[src/rtl/lsu_ctrl.sv]
// Load/store unit controller: issues one word-bus transaction per EX memory op, stalling the pipeline until done.
// Optional macro MISALIGN_TRAP_EN: reject misaligned accesses with a misalign pulse instead of force-aligning them.
module lsu_ctrl #(
    parameter int unsigned TIMEOUT_CYCLES = 255
) (
    input  logic        clk,
    input  logic        rst,
    input  logic        mem_read,
    input  logic        mem_write,
    input  logic [2:0]  funct3,
    input  logic [31:0] addr,
    input  logic [31:0] wdata,
    output logic        stall,
    output logic        bus_req,
    output logic        bus_we,
    output logic [31:0] bus_addr,
    output logic [3:0]  bus_be,
    output logic [31:0] bus_wdata,
    input  logic        bus_ack,
    input  logic [31:0] bus_rdata,
    output logic [31:0] load_data,
    output logic        load_valid,
    output logic        bus_err,
    output logic        misalign,
    output logic [1:0]  fsm_state
);

    typedef enum logic [1:0] {
        S_IDLE = 2'd0,
        S_REQ  = 2'd1,
        S_DONE = 2'd2
    } state_t;

    localparam logic [15:0] TO_LAST = 16'(TIMEOUT_CYCLES - 1);

    state_t      state_q, state_d;
    logic [15:0] cnt_q;
    logic [31:0] addr_q;
    logic [31:0] wdata_q;
    logic [2:0]  f3_q;
    logic        we_q;
    logic        err_q;
    logic        mis_q;
    logic [31:0] load_data_q;

    logic        capture;
    logic        ack_ok;
    logic        timeout;
    logic        trap_in;
    logic [31:0] load_ext;

`ifdef MISALIGN_TRAP_EN
    always_comb begin
        trap_in = 1'b0;
        if (funct3[1:0] == 2'b01)
            trap_in = addr[0];
        else if (funct3[1])
            trap_in = (addr[1:0] != 2'b00);
    end
`else
    assign trap_in = 1'b0;
`endif

    always_ff @(posedge clk) begin
        if (rst)
            state_q <= S_IDLE;
        else
            state_q <= state_d;
    end

    always_comb begin
        state_d = state_q;
        stall   = 1'b0;
        bus_req = 1'b0;
        capture = 1'b0;
        ack_ok  = 1'b0;
        timeout = 1'b0;
        case (state_q)
            S_IDLE: begin
                if (mem_read || mem_write) begin
                    stall   = 1'b1;
                    capture = 1'b1;
                    state_d = trap_in ? S_DONE : S_REQ;
                end
            end
            S_REQ: begin
                stall   = 1'b1;
                bus_req = 1'b1;
                // An ack in the final allowed cycle wins over the timeout.
                if (bus_ack) begin
                    ack_ok  = 1'b1;
                    state_d = S_DONE;
                end else if (cnt_q == TO_LAST) begin
                    timeout = 1'b1;
                    state_d = S_DONE;
                end
            end
            S_DONE:  state_d = S_IDLE;
            default: state_d = S_IDLE;
        endcase
    end

    always_ff @(posedge clk) begin
        if (rst) begin
            cnt_q       <= '0;
            addr_q      <= '0;
            wdata_q     <= '0;
            f3_q        <= '0;
            we_q        <= 1'b0;
            err_q       <= 1'b0;
            mis_q       <= 1'b0;
            load_data_q <= '0;
        end else begin
            if (state_q == S_REQ && !bus_ack)
                cnt_q <= cnt_q + 16'd1;
            else
                cnt_q <= '0;
            if (capture) begin
                addr_q  <= addr;
                wdata_q <= wdata;
                f3_q    <= funct3;
                we_q    <= mem_write;
                mis_q   <= trap_in;
                err_q   <= 1'b0;
            end
            if (ack_ok && !we_q)
                load_data_q <= load_ext;
            if (timeout) begin
                err_q       <= 1'b1;
                load_data_q <= '0;
            end
        end
    end

    // Lane selection for loads uses the captured address and size.
    always_comb begin
        logic [7:0]  lane_b;
        logic [15:0] lane_h;
        lane_b = bus_rdata[7:0];
        lane_h = addr_q[1] ? bus_rdata[31:16] : bus_rdata[15:0];
        case (addr_q[1:0])
            2'b00:   lane_b = bus_rdata[7:0];
            2'b01:   lane_b = bus_rdata[15:8];
            2'b10:   lane_b = bus_rdata[23:16];
            default: lane_b = bus_rdata[31:24];
        endcase
        case (f3_q[1:0])
            2'b00:   load_ext = f3_q[2] ? {24'd0, lane_b} : {{24{lane_b[7]}}, lane_b};
            2'b01:   load_ext = f3_q[2] ? {16'd0, lane_h} : {{16{lane_h[15]}}, lane_h};
            default: load_ext = bus_rdata;
        endcase
    end

    always_comb begin
        case (f3_q[1:0])
            2'b00: begin
                bus_be    = 4'b0001 << addr_q[1:0];
                bus_wdata = {4{wdata_q[7:0]}};
            end
            2'b01: begin
                bus_be    = addr_q[1] ? 4'b1100 : 4'b0011;
                bus_wdata = {2{wdata_q[15:0]}};
            end
            default: begin
                bus_be    = 4'b1111;
                bus_wdata = wdata_q;
            end
        endcase
    end

    assign bus_we     = we_q;
    assign bus_addr   = {addr_q[31:2], 2'b00};
    assign load_data  = load_data_q;
    assign load_valid = (state_q == S_DONE) && !we_q && !err_q && !mis_q;
    assign bus_err    = (state_q == S_DONE) && err_q;
    assign fsm_state  = state_q;
`ifdef MISALIGN_TRAP_EN
    assign misalign   = (state_q == S_DONE) && mis_q;
`else
    assign misalign   = 1'b0;
`endif

endmodule

[config.mk]
export PLATFORM = ihp-sg13g2
export DESIGN_NAME = lsu_ctrl
export DESIGN_NICKNAME = d
export VERILOG_FILES = /design/src/rtl/lsu_ctrl.sv
export SDC_FILE = /design/constraint.sdc
export NUM_CORES = 1
export LEC_CHECK = 0
export ABC_AREA = 1
export BUFFER_PORTS_ARGS = -buffer_cell sg13g2_buf_2
export CELL_PAD_IN_SITES_DETAIL_PLACEMENT = 0
export CELL_PAD_IN_SITES_GLOBAL_PLACEMENT = 1
export CORE_UTILIZATION = 38
export CTS_CLUSTER_SIZE = 6
export DETAILED_ROUTE_END_ITERATION = 7
export GPL_ROUTABILITY_DRIVEN = 0
export MAX_ROUTING_LAYER = Metal4
export PLACE_DENSITY = 0.88
export REMOVE_ABC_BUFFERS = 1
export SLEW_MARGIN = 30
export SYNTH_ARGS = -nofsm -noshare
export SYNTH_HDL_FRONTEND = slang
export SYNTH_SLANG_ARGS = --single-unit
[constraint.sdc]
create_clock -name clk -period 1.3 [get_ports clk]
set_input_delay 0.26 -clock clk [delete_from_list [all_inputs] [get_ports clk]]
set_output_delay 0.26 -clock clk [all_outputs]
set_load 0.02 [all_outputs]
Word level (Yosys, flattened, before mapping)
Index checks and enable logic that the tools add are counted.

word-level totals
  register bits = 119
  latch bits = 0
  memory bits (writable) = 0
  ROM bits = 0
  input bits = 104
  word-level logic and storage cells = 58
  memories = 0

cells by class
  add/sub/neg operators = 1
  $mul = 0
  div/mod/pow operators = 0
  $lt $le $gt $ge = 0
  equality and inequality tests = 8
  shift-type cells = 1
  mux-type cells = 23
  bitwise logic cells = 1
  reduce and logical (&&, ||, !) cells = 16

operator list
  cell                     number
  $pmux W32 S2             2
  $mux W32                 2
  $pmux W8 S3              1
  $add A16 B1 Y16 const B  1
  $eq A16 B8 Y1 const B    1
  $mux W16                 1
  $mux W1                  10
  $pmux W4 S2              1
  $eq A2 B1 Y1 const B     3
  $logic_not A2 Y1         3
  $mux W2                  3
  $logic_and A1 B1 Y1      5
  $eq A2 B2 Y1 const B     2
  $mux W4                  1
  $pmux W2 S2              1
  $reduce_or A2 Y1         2
  $shl A1 B2 Y4 const A    1
  $logic_not A1 Y1         3
  $ne A3 B3 Y1 const B     1
  $ne A2 B2 Y1 const B     1
  $pmux W1 S2              1
  $reduce_and A2 Y1        1
  $reduce_bool A2 Y1       1
  $logic_or A1 B1 Y1       1
  $not A1 Y1               1

Logic depth before layout (Yosys ltp)
Gate-level depths: netlist of run 1.

  word-level depth = 5
  gate-level depth with buffers = 10
  mapped depth without buffers = 8

Worst setup path after synthesis of run 1
Ideal clock, no wire load.

  path type = register to output
  from = reg state_q[0], in the netlist fsm_state[0]
  to = out stall
  arrival = 0.925 ns
  data required time = 1.040 ns
  slack = 0.115 ns
  cell stages (with the launch flop) = 7
  buffers on the path = 3
  path through = dfrbpq_1 nor2_1 o21ai_1 buf_1 buf_1 buf_1 nand2_1

on the way
  word-level cells in the longest chain between the ends = 2
  elaborated cells between the ends (all ways) = 3
  those cells by class = 1 x eq/ne; 1 x mux; 1 x reduce/logical

RTL lines
  item                                              line  text
  start, declared                                   36    state_t state_q, state_d;
  start signal, assigned                            68    state_q <= state_d;
  $eq A2 B1 Y1 or $logic_not A2 Y1 (tied branches)  78    case (state_q)
  $pmux W1 S2 (*)                                   78
  end, declared                                     13    output logic stall,

Every way passes the cells marked *; elsewhere a longest branch is shown, timed or not.

Final worst setup path of run 1
  from = reg f3_q[1]
  to = reg load_data_q[7], in the netlist load_data[7]

on the way
  word-level cells in the longest chain between the ends = 2
  elaborated cells between the ends (all ways) = 3
  those cells by class = 1 x eq/ne; 1 x mux; 1 x reduce/logical

RTL lines
  item                                              line  text
  start, declared                                   40    logic [2:0] f3_q;
  start signal, assigned                            121   f3_q <= funct3;
  $eq A2 B1 Y1 or $logic_not A2 Y1 (tied branches)  147   case (f3_q[1:0])
  $pmux W32 S2 (*)                                  147
  end signal, assigned                              127   load_data_q <= load_ext;
  end, declared                                     44    logic [31:0] load_data_q;

Marks and branches as above.
A chain may end at the register's enable or synchronous reset.

==> results of run 1 <==
-- cell type report --
type	count	area (um2)
multi-input combinational	439	3970
clock inverter	9	49.0
sequential	119	5830
timing repair buffer	322	3080
tie	122	885
clock buffer	49	1500
inverter	107	601
fill	1632	12300
-- sequential cells by signal, summed over array words and instances (netlist names) --
register	count
bus_we	1
cnt_q	16
addr_q	32
fsm_state	2
wdata_q	32
load_data	32
err_q	1
f3_q	3
-- cell usage in the layout (no fill, tap or decap), drive strengths merged --
cell    Yosys  layout
a21o        1       1
a21oi      96      96
dfrbpq    119     119
nor2       52      52
o21ai      94      94
inv       107     116
a22oi       9       9
a221oi      7       7
nand2      77      77
buf        85     371
tiehi       1     119
tielo       1       3
and3        2       2
nand2b     20      20
nor3       35      35
nor2b      10      10
nand3      29      29
nor4        3       3
nand4       4       4
-- path summary, 6_finish.rpt --
path / from / to / slack, ns / cells after the start
min: rst / err_q / 0.04 / 2
max reg2reg: f3_q[1] / load_data[7] / -0.09 / 16
min reg2reg: addr_q[29] / addr_q[29] / 0.28 / 2
max: f3_q[1] / load_data[7] / -0.09 / 16
-- what timing repair did --
| action | 4_1_cts | 5_1_grt |
|---|---|---|
| pin swaps | 9 | 12 |
| endpoints found under the setup margin | 28 | 62 |
| setup buffers | 17 | 11 |
| gates cloned | 0 | 0 |
| resized for setup | 43 | 33 |
-- cells by family after synthesis --
kind of cell,synth area share (%)
flip-flops,53.2
other,0.132
AND/OR/NAND/NOR,17.7
buffers and inverters,11.4
AO/OA/AOI/OAI,17.6
-- power groups by stage --
stage	sequential (mW)	combinational (mW)	clock (mW)
floorplan	5.63	0.703	0
detailed placement	5.52	1.53	0
global route	5.52	1.87	5.34
finish	5.50	1.71	5.10
CTS	5.50	1.69	5.16
global placement	5.51	1.52	0
-- per-layer routing --
| layer | global-route usage (%) | up-vias | part of all wire [%] |
|---|---|---|---|
| Metal1 | - | 3211 | - |
| Metal2 | 19.7 | 2593 | 51 |
| Metal3 | 14.2 | 72 | 47 |
| Metal4 | 0.0530 | 0 | 1.4 |
| Metal5 | - | - | 0 |
-- cells in the mapped netlist, drive strengths merged --
| cell | n |
|---|---|
| and3 | 2 |
| tiehi | 1 |
| a221oi | 7 |
| dfrbpq | 119 |
| a21oi | 96 |
| inv | 107 |
| nand2b | 20 |
| nand3 | 29 |
| nor3 | 35 |
| nor4 | 3 |
| nand4 | 4 |
| nand2 | 77 |
| buf | 85 |
| nor2b | 10 |
| nor2 | 52 |
| o21ai | 94 |
| a22oi | 9 |
| tielo | 1 |
| a21o | 1 |
-- worst max-delay path, delay by kind of cell (launching register included) --
kind                   cells  cell delay (ns)
buffers and inverters     10             0.68
DFF                        1             0.21
AOI/OAI and AO/OA          1             0.06
and+or+nand+nor            5             0.32
-- metrics by stage --
step | worst slack, ns | cells | power (mW) | hold WS, ns | utilization [%]
6_report | -0.0870 | 1167 | 12.3 | 0.0369 | 56.5
5_1_grt | -0.156 | 1167 | 12.7 | 0.00960 | 56.5
4_1_cts | -0.0777 | 1161 | 12.4 | 0.0126 | 56.1
3_5_place_dp | 0.0381 | 1086 | 7.06 | 0.277 | 49.1
3_3_place_gp | 0.0993 | 1084 | 7.03 | 0.274 | 49.1
2_1_floorplan | -3.17 | 787 | 6.33 | 0.267 | -
==> summary.md, run 1 <==
| Metric | Value |
|---|---|
| Status | finished, violations left |
| Failing checks | fanout limit, setup timing |
| P_leak | 863 nW |
| CP max stage cell | dfrbpq_2 |
| Post-Synthesis Cells | roughly 750 |
| Maxcap violations | 0 |
| # rows | 44 |
| N_diodes | 0 |
| Max-slew violations | 0 |
| Sequential Power Share | 44.6% |
| Port Buf Inserts | approximately 210 |
| Critical path endpoint category | register |
| Die area | between 40000 and 50000 um2 |
| DPL Wire Length | 21400 um |
| Via count | 5876 |
| Clock network fraction of total power | 41.4% |
| TritonCTS clock tree | done |
| Most used cell, CP | buf_1 |
| Peak supply drop | 7.30 mV |
| Metal4 WL | between 300 and 400 um |
| CP required | 1.55 ns |
| Max-fanout violation count | 1 |
| Initial antenna violation count | 0 |
| Number of synthesized register bits | 119 |
| CP Max Fanout | 5 |
| Critical Path AT | between 1.5 and 2 ns |
| RSZ-0062 raised after global routing | yes |
| Synth area leaders | dfrbpq_1 (53%), a21oi_1 (7.9%), o21ai_1 (7.8%), inv_1 (5.3%), buf_1 (5.0%) |
| Design area | 15900 um2 |
| Yosys top cell area share | 53.2% |
| CTS hold repair buffers | 0 |
| Area delta synth->final | 45.2% |
| Setup WS post-layout | -0.0870 ns |
| Post-Synthesis Cell Area | roughly 11000 um2 |
| Iteration-0 DRC Markers | between 200 and 300 |
| Initial Util | 38.9% |
| WL Metal3 | 12700 um |
| Antenna Nets Post-Route | 0 |
| Pwr dens | 773 nW/um2 |
| Slew HR | around nine tenths |
| Logic gate share of total power | between 10 and 15% |
| Delay of the slowest critical-path stage | 0.21 ns |
| Clk slew on worst S/H paths | ~0.020 ns |
| Drt total wl | 27000 um |
| Tcrit/Tclk final | 107% |
| GRT Total Usage | a little under an eighth |
| Tmin final | ~1.4 ns |
| Yosys warns | 1 |
| Fmax | 721 MHz |
| TritonCTS Buffers | around 50 |
| Worst Hold Class | in2reg |
| Startpoint Class | register |
| Clk sink count | 119 |
| Register area share after synthesis | 53.2% |
| Nets | 1264 |
| Clk Latency, worst-skew pair | about 0.37 ns |
| Synth unique cells | 27 |
| Dpl cell area | 13800 um2 |
| Share of post-route cells with drive strength above 1 | between 20 and 30% |
| Die W | around 200 um |
| Measured slew at the worst slew-check pin | approximately 0.22 ns |
| Syn_area_per_cell | approximately 15 um2 |
| Pint | around 9.8 mW |
| Final Hold Fails | 0 |
| # setup viols final | 26 |
| Yosys top cell by area | dfrbpq_1 |
| Number of global-route vias before repair | 6084 |
| Clock Skew | roughly 0.0057 ns |
| GRT overflow | 0 |
| Tap Count | 0 |
| Setup TNS | -1.08 ns |
| CTS root buf | buf_8 |
| CTS max path bufs | 3 |
| Htree depth | 5 |
| Largest net degree at the start of global routing | 17 |
| CP Class | reg2reg |
| DRT Metal2 WL | 13900 um |
| Core ar. | 28200 um2 |
| Switch Pwr | around 2.6 mW |
| Wire per inst | 23.1 um |
| Io pins | 212 |
| First-pass GRT wire length | 40200 um |
| 1st-pass router iterations | 4 |
| Vias/cell | 5.04 |
| Residual DRC | 0 |
| Sw Ratio | 20.8% |
| Crit-path cells | nor2_2, buf_2, nor2_2, buf_1, buf_1, buf_1, buf_1, buf_1, buf_1, buf_1, buf_1, buf_1, nand2_1, nand4_1, o21ai_1, nor2_1 |
| Die Y | approximately 200 um |
Power figures use the tool's default switching activity.
==> run 2: changes to the inputs <==
Clock period 1.3 ns to 1.36 ns, I/O delays scaled along.
==> run 2 against run 1 <==
The flow still finishes with violations (fanout limit, setup timing). First-iteration DRC count is 7.6% lower. Total power is 4.8% lower. Clock skew is 0.012 ns higher. Global-route usage is 0.084 points higher. Clock power is 4.1% lower. Critical endpoint is now bus_wdata[15]. Largest power group unchanged. Highest routed layer unchanged.
==> summary.md, run 2 (same netlist as run 1, synthesis figures left out) <==
| Metric | Value |
|---|---|
| Status | finished, violations left |
| Failing checks | fanout limit, setup timing |
| Fmax | roughly 730 MHz |
| Sw Ratio | 20.7% |
| Vias/cell | about 5.0 |
| Min-delay src | rst |
| Maxcap violations | 0 |
| Wire per inst | 23.4 um |
| Io pins | 212 |
| Clk Latency, worst-skew pair | ~0.38 ns |
| Fill count | 1611 |
| # rows | 44 |
| Antenna Nets Post-Route | 0 |
| Tmin final | 1.38 ns |
| RR Startpoint | f3_q[1] |
| Final Core Density | 55.7% |
| Critical path endpoint category | primary output |
| Delay of the slowest critical-path stage | 0.20 ns |
| Initial Util | between 30 and 40% |
| Drt total wl | 26800 um |
| Largest net degree at the start of global routing | 17 |
| CP required | 1.09 ns |
| Core ar. | 28200 um2 |
| P_leak | 880 nW |
| Measured slew at the worst slew-check pin | 0.295 ns |
| Clock Skew | 0.0177 ns |
| Pwr dens | around 750 nW/um2 |
| GRT overflow | 0 |
| Place WS | 0.0518 ns |
| 1st-pass router iterations | 4 |
| Most common cell after layout, fill and taps aside | buf_2 |
| Die Y | ~200 um |
| R2R Setup Slk | 0.10 ns |
| Fin cells | 1147 |
| WP buf/inv | 3 |
| Initial antenna violation count | 0 |
| # setup viols final | 3 |
| CTS root buf | buf_8 |
| Port Buf Inserts | 208 |
| CP max stage cell | dfrbpq_2 |
| Final Hold Fails | 0 |
| N_diodes | 0 |
| Dpl cells | roughly 1.1k |
| Switch Pwr | between 2 and 2.5 mW |
| CTS hold repair buffers | 0 |
| Nets | 1244 |
| Setup WS post-layout | -0.0189 ns |
| Tap Count | 0 |
| Critical Path AT | approximately 1.1 ns |
| Beginning of the critical path | f3_q[1] |
| Most frequent cells in the layout | buf_2 (221), tiehi (119), dfrbpq_1 (116), inv_1 (112), a21oi_1 (96) |
| Tcrit/Tclk final | 101% |
| RSZ-0062 raised after global routing | yes |
| CP Max Fanout | 6 |
| TritonCTS clock tree | done |
| Clock network fraction of total power | between 40% and 50% |
| Dpl cell area | 13800 um2 |
| Die area | 42000 um2 |
| Crit-path cells | nor2_2, buf_8, buf_16, nand2_2, o21ai_1, buf_2 |
| CP Class | reg2out |
| First-pass GRT wire length | 40400 um |
| Iteration-0 DRC Markers | 242 |
| TritonCTS Buffers | 49 |
| CTS max path bufs | 3 |
| Max-fanout violation count | 1 |
| Worst Hold Class | in2reg |
| Share of post-route cells with drive strength above 1 | 28.3% |
| GRT Total Usage | a little under an eighth |
| Logic gate share of total power | 13.5% |
| Htree depth | 5 |
| Clk sink count | 119 |
| Area delta synth->final | 43.2% |
| Peak supply drop | 15.1 mV |
| Clk slew on worst S/H paths | 0.02 ns |
| DPL Wire Length | 21300 um |
| Sequential Power Share | 44.8% |
| Residual DRC | 0 |
| Pint | 9.29 mW |
| Via count | 5749 |
| Max-slew violations | 0 |
| Number of global-route vias before repair | 6067 |
| Design area | 15700 um2 |
| Slew HR | between 80 and 90% |
| Startpoint Class | register |
| Die W | 205 um |
| Crit-path leading delay family | buffers and inverters |
## run 2: changes by cell type in the layout (fill, tap and decap cells not counted), sizes merged
cell,before,now
buf,371,351
## run 2: through the flow
stage	TNS [ns]	hold WS [ns]	power [mW]
finish	-0.0398	0.0502	11.7
global route	-2.51	0.0401	12.2
CTS	-0.107	0.0337	11.7
detailed placement	0	0.277	6.73
global placement	0	0.273	6.70
floorplan	-220.28	0.267	6.05
## run 2: area by class of cell
| class | count | area (um2) | share of cell area (%) |
|---|---|---|---|
| clock buffer | 49 | 1500 | 9.58 |
| clock inverter | 9 | 49.0 | 0.312 |
| inverter | 107 | 593 | 3.78 |
| multi-input combinational | 439 | 3920 | 25.0 |
| sequential | 119 | 5840 | 37.2 |
| tie | 122 | 885 | 5.64 |
| timing repair buffer | 302 | 2920 | 18.6 |
## run 2: timing repair
item,4_1_cts,5_1_grt
setup buffers,10,6
gates resized for setup,37,19
pin swaps,2,6
cloned,0,0
setup endpoints to repair,27,60
## run 2: path summary, 6_finish.rpt
check                           cells after the start            end
worst min register to register                      2      addr_q[8]
worst min-delay path                                2         bus_we
worst max register to register                     11   load_data[9]
worst max-delay path                                6  bus_wdata[15]
## run 2: power by group through the flow
| stage | logic [mW] | registers [mW] | clock network [mW] |
|---|---|---|---|
| after global routing | 1.73 | 5.27 | 5.15 |
| final | 1.58 | 5.25 | 4.89 |
| after global placement | 1.43 | 5.27 | 0 |
| after CTS | 1.53 | 5.25 | 4.95 |
| after floorplan | 0.672 | 5.38 | 0 |
| after detailed placement | 1.44 | 5.28 | 0 |
## run 2: routing by layer
metal / routed length [um] / track usage, %
Metal5: 0 / -
Metal2: 13600 / 19.8
Metal4: 577 / 0.0530
Metal3: 12600 / 14.4
==> run 3: changes to the inputs <==
Settings changed: CORE_MARGIN from default to 30.
==> run 3 against run 2 <==
The flow finishes with violations (fanout limit). Sequential share of layout area shrank 0.82 points. Clock skew is 0.012 ns lower. Global-route usage shrank 1.2 points. First-iteration DRC count up 2.5%. Worst setup slack better by 0.024 ns. Critical path type unchanged. Combinational power is 9% higher. Sequential power hardly changed. Count of clock-buffer cells in the layout unchanged. Die area is 26% higher.
==> summary.md, run 3 (same netlist as run 1, synthesis figures left out) <==
| Metric | Value |
|---|---|
| Dpl cell area | 13900 um2 |
| Final Hold Fails | 0 |
| Tcrit/Tclk final | 99.7% |
| Logic gate share of total power | 14.5% |
| Status | finished, violations left |
| Design area | 16100 um2 |
| RSZ-0062 raised after global routing | yes |
| Crit-path leading delay family | buffers and inverters |
| GRT Total Usage | 10.5% |
| Worst Hold Class | in2reg |
| Clock Skew | around 0.0061 ns |
| Crit-path cells | nor2_2, buf_2, nor2_2, inv_2, buf_1, nand2b_1, buf_2 |
| Dpl cells | 1083 |
| First-pass GRT wire length | 44100 um |
| Drt total wl | 30400 um |
| Largest net degree at the start of global routing | 17 |
| Pwr dens | 741 nW/um2 |
| Iteration-0 DRC Markers | 248 |
| CP max stage cell | dfrbpq_2 |
| CTS max path bufs | 3 |
| Antenna Nets Post-Route | 0 |
| Core ar. | 28200 um2 |
| Initial antenna violation count | 0 |
| Critical path endpoint category | primary output |
| Share of post-route cells with drive strength above 1 | 29.1% |
| CP required | 1.09 ns |
| Wire per inst | about 26 um |
| Number of global-route vias before repair | approximately 6.3k |
| Critical Path AT | ~1.1 ns |
| TritonCTS Buffers | 49 |
| Final Core Density | 57.0% |
| Area delta synth->final | 46.5% |
| CP Class | reg2out |
| Clock network fraction of total power | around two fifths |
| CTS hold repair buffers | 0 |
| TritonCTS clock tree | done |
| Max-fanout violation count | 1 |
| Peak supply drop | 38.4 mV |
| Die Y | ~230 um |
| Sw Ratio | around a fifth |
| Register Area | 5840 um2 |
| Most common cell after layout, fill and taps aside | buf_2 |
| Maxcap violations | 0 |
| Vias/cell | 5.09 |
| Startpoint Class | register |
| DPL Wire Length | 24300 um |
| Die W | 230 um |
| P_leak | 870 nW |
| Slew HR | 87.0% |
| Tap Count | 0 |
| Delay of the slowest critical-path stage | 0.20 ns |
| Sequential Power Share | 44.1% |
| Clk sink count | 119 |
| RR Startpoint | f3_q[0] |
| Place WS | -0.0120 ns |
| Nets | around 1.3k |
| R2R Path End | load_data[7] |
| Fmax | 738 MHz |
| Area of the multi-input gates | 3960 um2 |
| N_diodes | 0 |
| Die area | 52800 um2 |
| WP buf/inv | 4 |
| Max-slew violations | 0 |
| WHS | between 0.04 and 0.05 ns |
| Total Power | around 12 mW |
| Min-delay src | rst |
| # setup viols final | 0 |
| R2R Setup Slk | around 0.04 ns |
| Setup TNS | 0 ns |
| Worst hold path endpoint | err_q |
| Reg2reg path depth | 15 |
| Measured slew at the worst slew-check pin | 0.327 ns |
| Clk slew on worst S/H paths | 0.03 ns |
| # rows | 44 |
| CTS root buf | buf_8 |
| Pint | 9.37 mW |
| Initial Util | between 30 and 40% |
| CP Max Fanout | 4 |
| Htree depth | 5 |
| Clk Latency, worst-skew pair | between 0.3 and 0.4 ns |
| Setup WS post-layout | 0.00473 ns |
| Fin cells | 1170 |
| Hold Crit Depth | 2 |
| Tmin final | 1.36 ns |
| GRT overflow | 0 |
| Switch Pwr | 2.53 mW |
| Port Buf Inserts | 208 |
| Most frequent cells in the layout | buf_2 (220), tiehi (119), dfrbpq_1 (115), inv_1 (109), a21oi_1 (96) |
| Fill count | 1571 |
| Io pins | around 210 |
| Failing checks | fanout limit |
| Residual DRC | 0 |
| Via count | 5953 |
| 1st-pass router iterations | 4 |
==> run 3: cell types whose count changed in the layout (fill, tap and decap cells not counted), moves of 2 or more <==
cell	before	now
buf_16	17	19
nor2_2	4	7
buf_4	10	6
buf_1	57	77
nand2_2	14	19
inv_1	112	109
nor2_1	48	45
nand2_1	63	58
buf_8	46	52
inv_2	3	6
==> run 3: repair_timing <==
item / 4_1_cts / 5_1_grt
setup buffers: 22 / 12
pin swaps: 4 / 15
resized for setup: 42 / 32
endpoints found under the setup margin: 35 / 58
==> run 3: layout make-up <==
type,count,share of cell area (%)
Inverter,107,3.73
Sequential cell,119,36.3
Clock inverter,9,0.305
Clock buffer,49,9.36
Multi-Input combinational cell,439,24.7
Tie cell,122,5.51
Timing Repair Buffer,325,20.1
==> run 3: how the worst max path moves through the flow <==
stage | end | startpoint | depth (start not counted)
after CTS | bus_wdata[9] | f3_q[1] | 6
final | bus_be[1] | f3_q[0] | 7
after global routing | bus_be[1] | f3_q[0] | 7
after floorplan | stall | mem_write | 2
after detailed placement | load_data[21] | fsm_state[1] | 10
after global placement | bus_wdata[20] | f3_q[1] | 6
==> run 3: power groups by stage <==
stage               clock (mW)  sequential (mW)  combinational [mW]
floorplan                    0             5.38               0.672
global placement             0             5.26                1.51
detailed placement           0             5.27                1.52
CTS                       4.97             5.25                1.66
global route              5.17             5.27                1.90
finish                    4.93             5.25                1.72
==> run 3: per-layer routing <==
layer | wire (um) | vias up | track usage [%]
Metal3 | 14600 | 119 | 13.2
Metal2 | 15000 | 2613 | 17.3
Metal5 | 0 | - | -
Metal1 | - | 3221 | -
Metal4 | 848 | 0 | 0.168
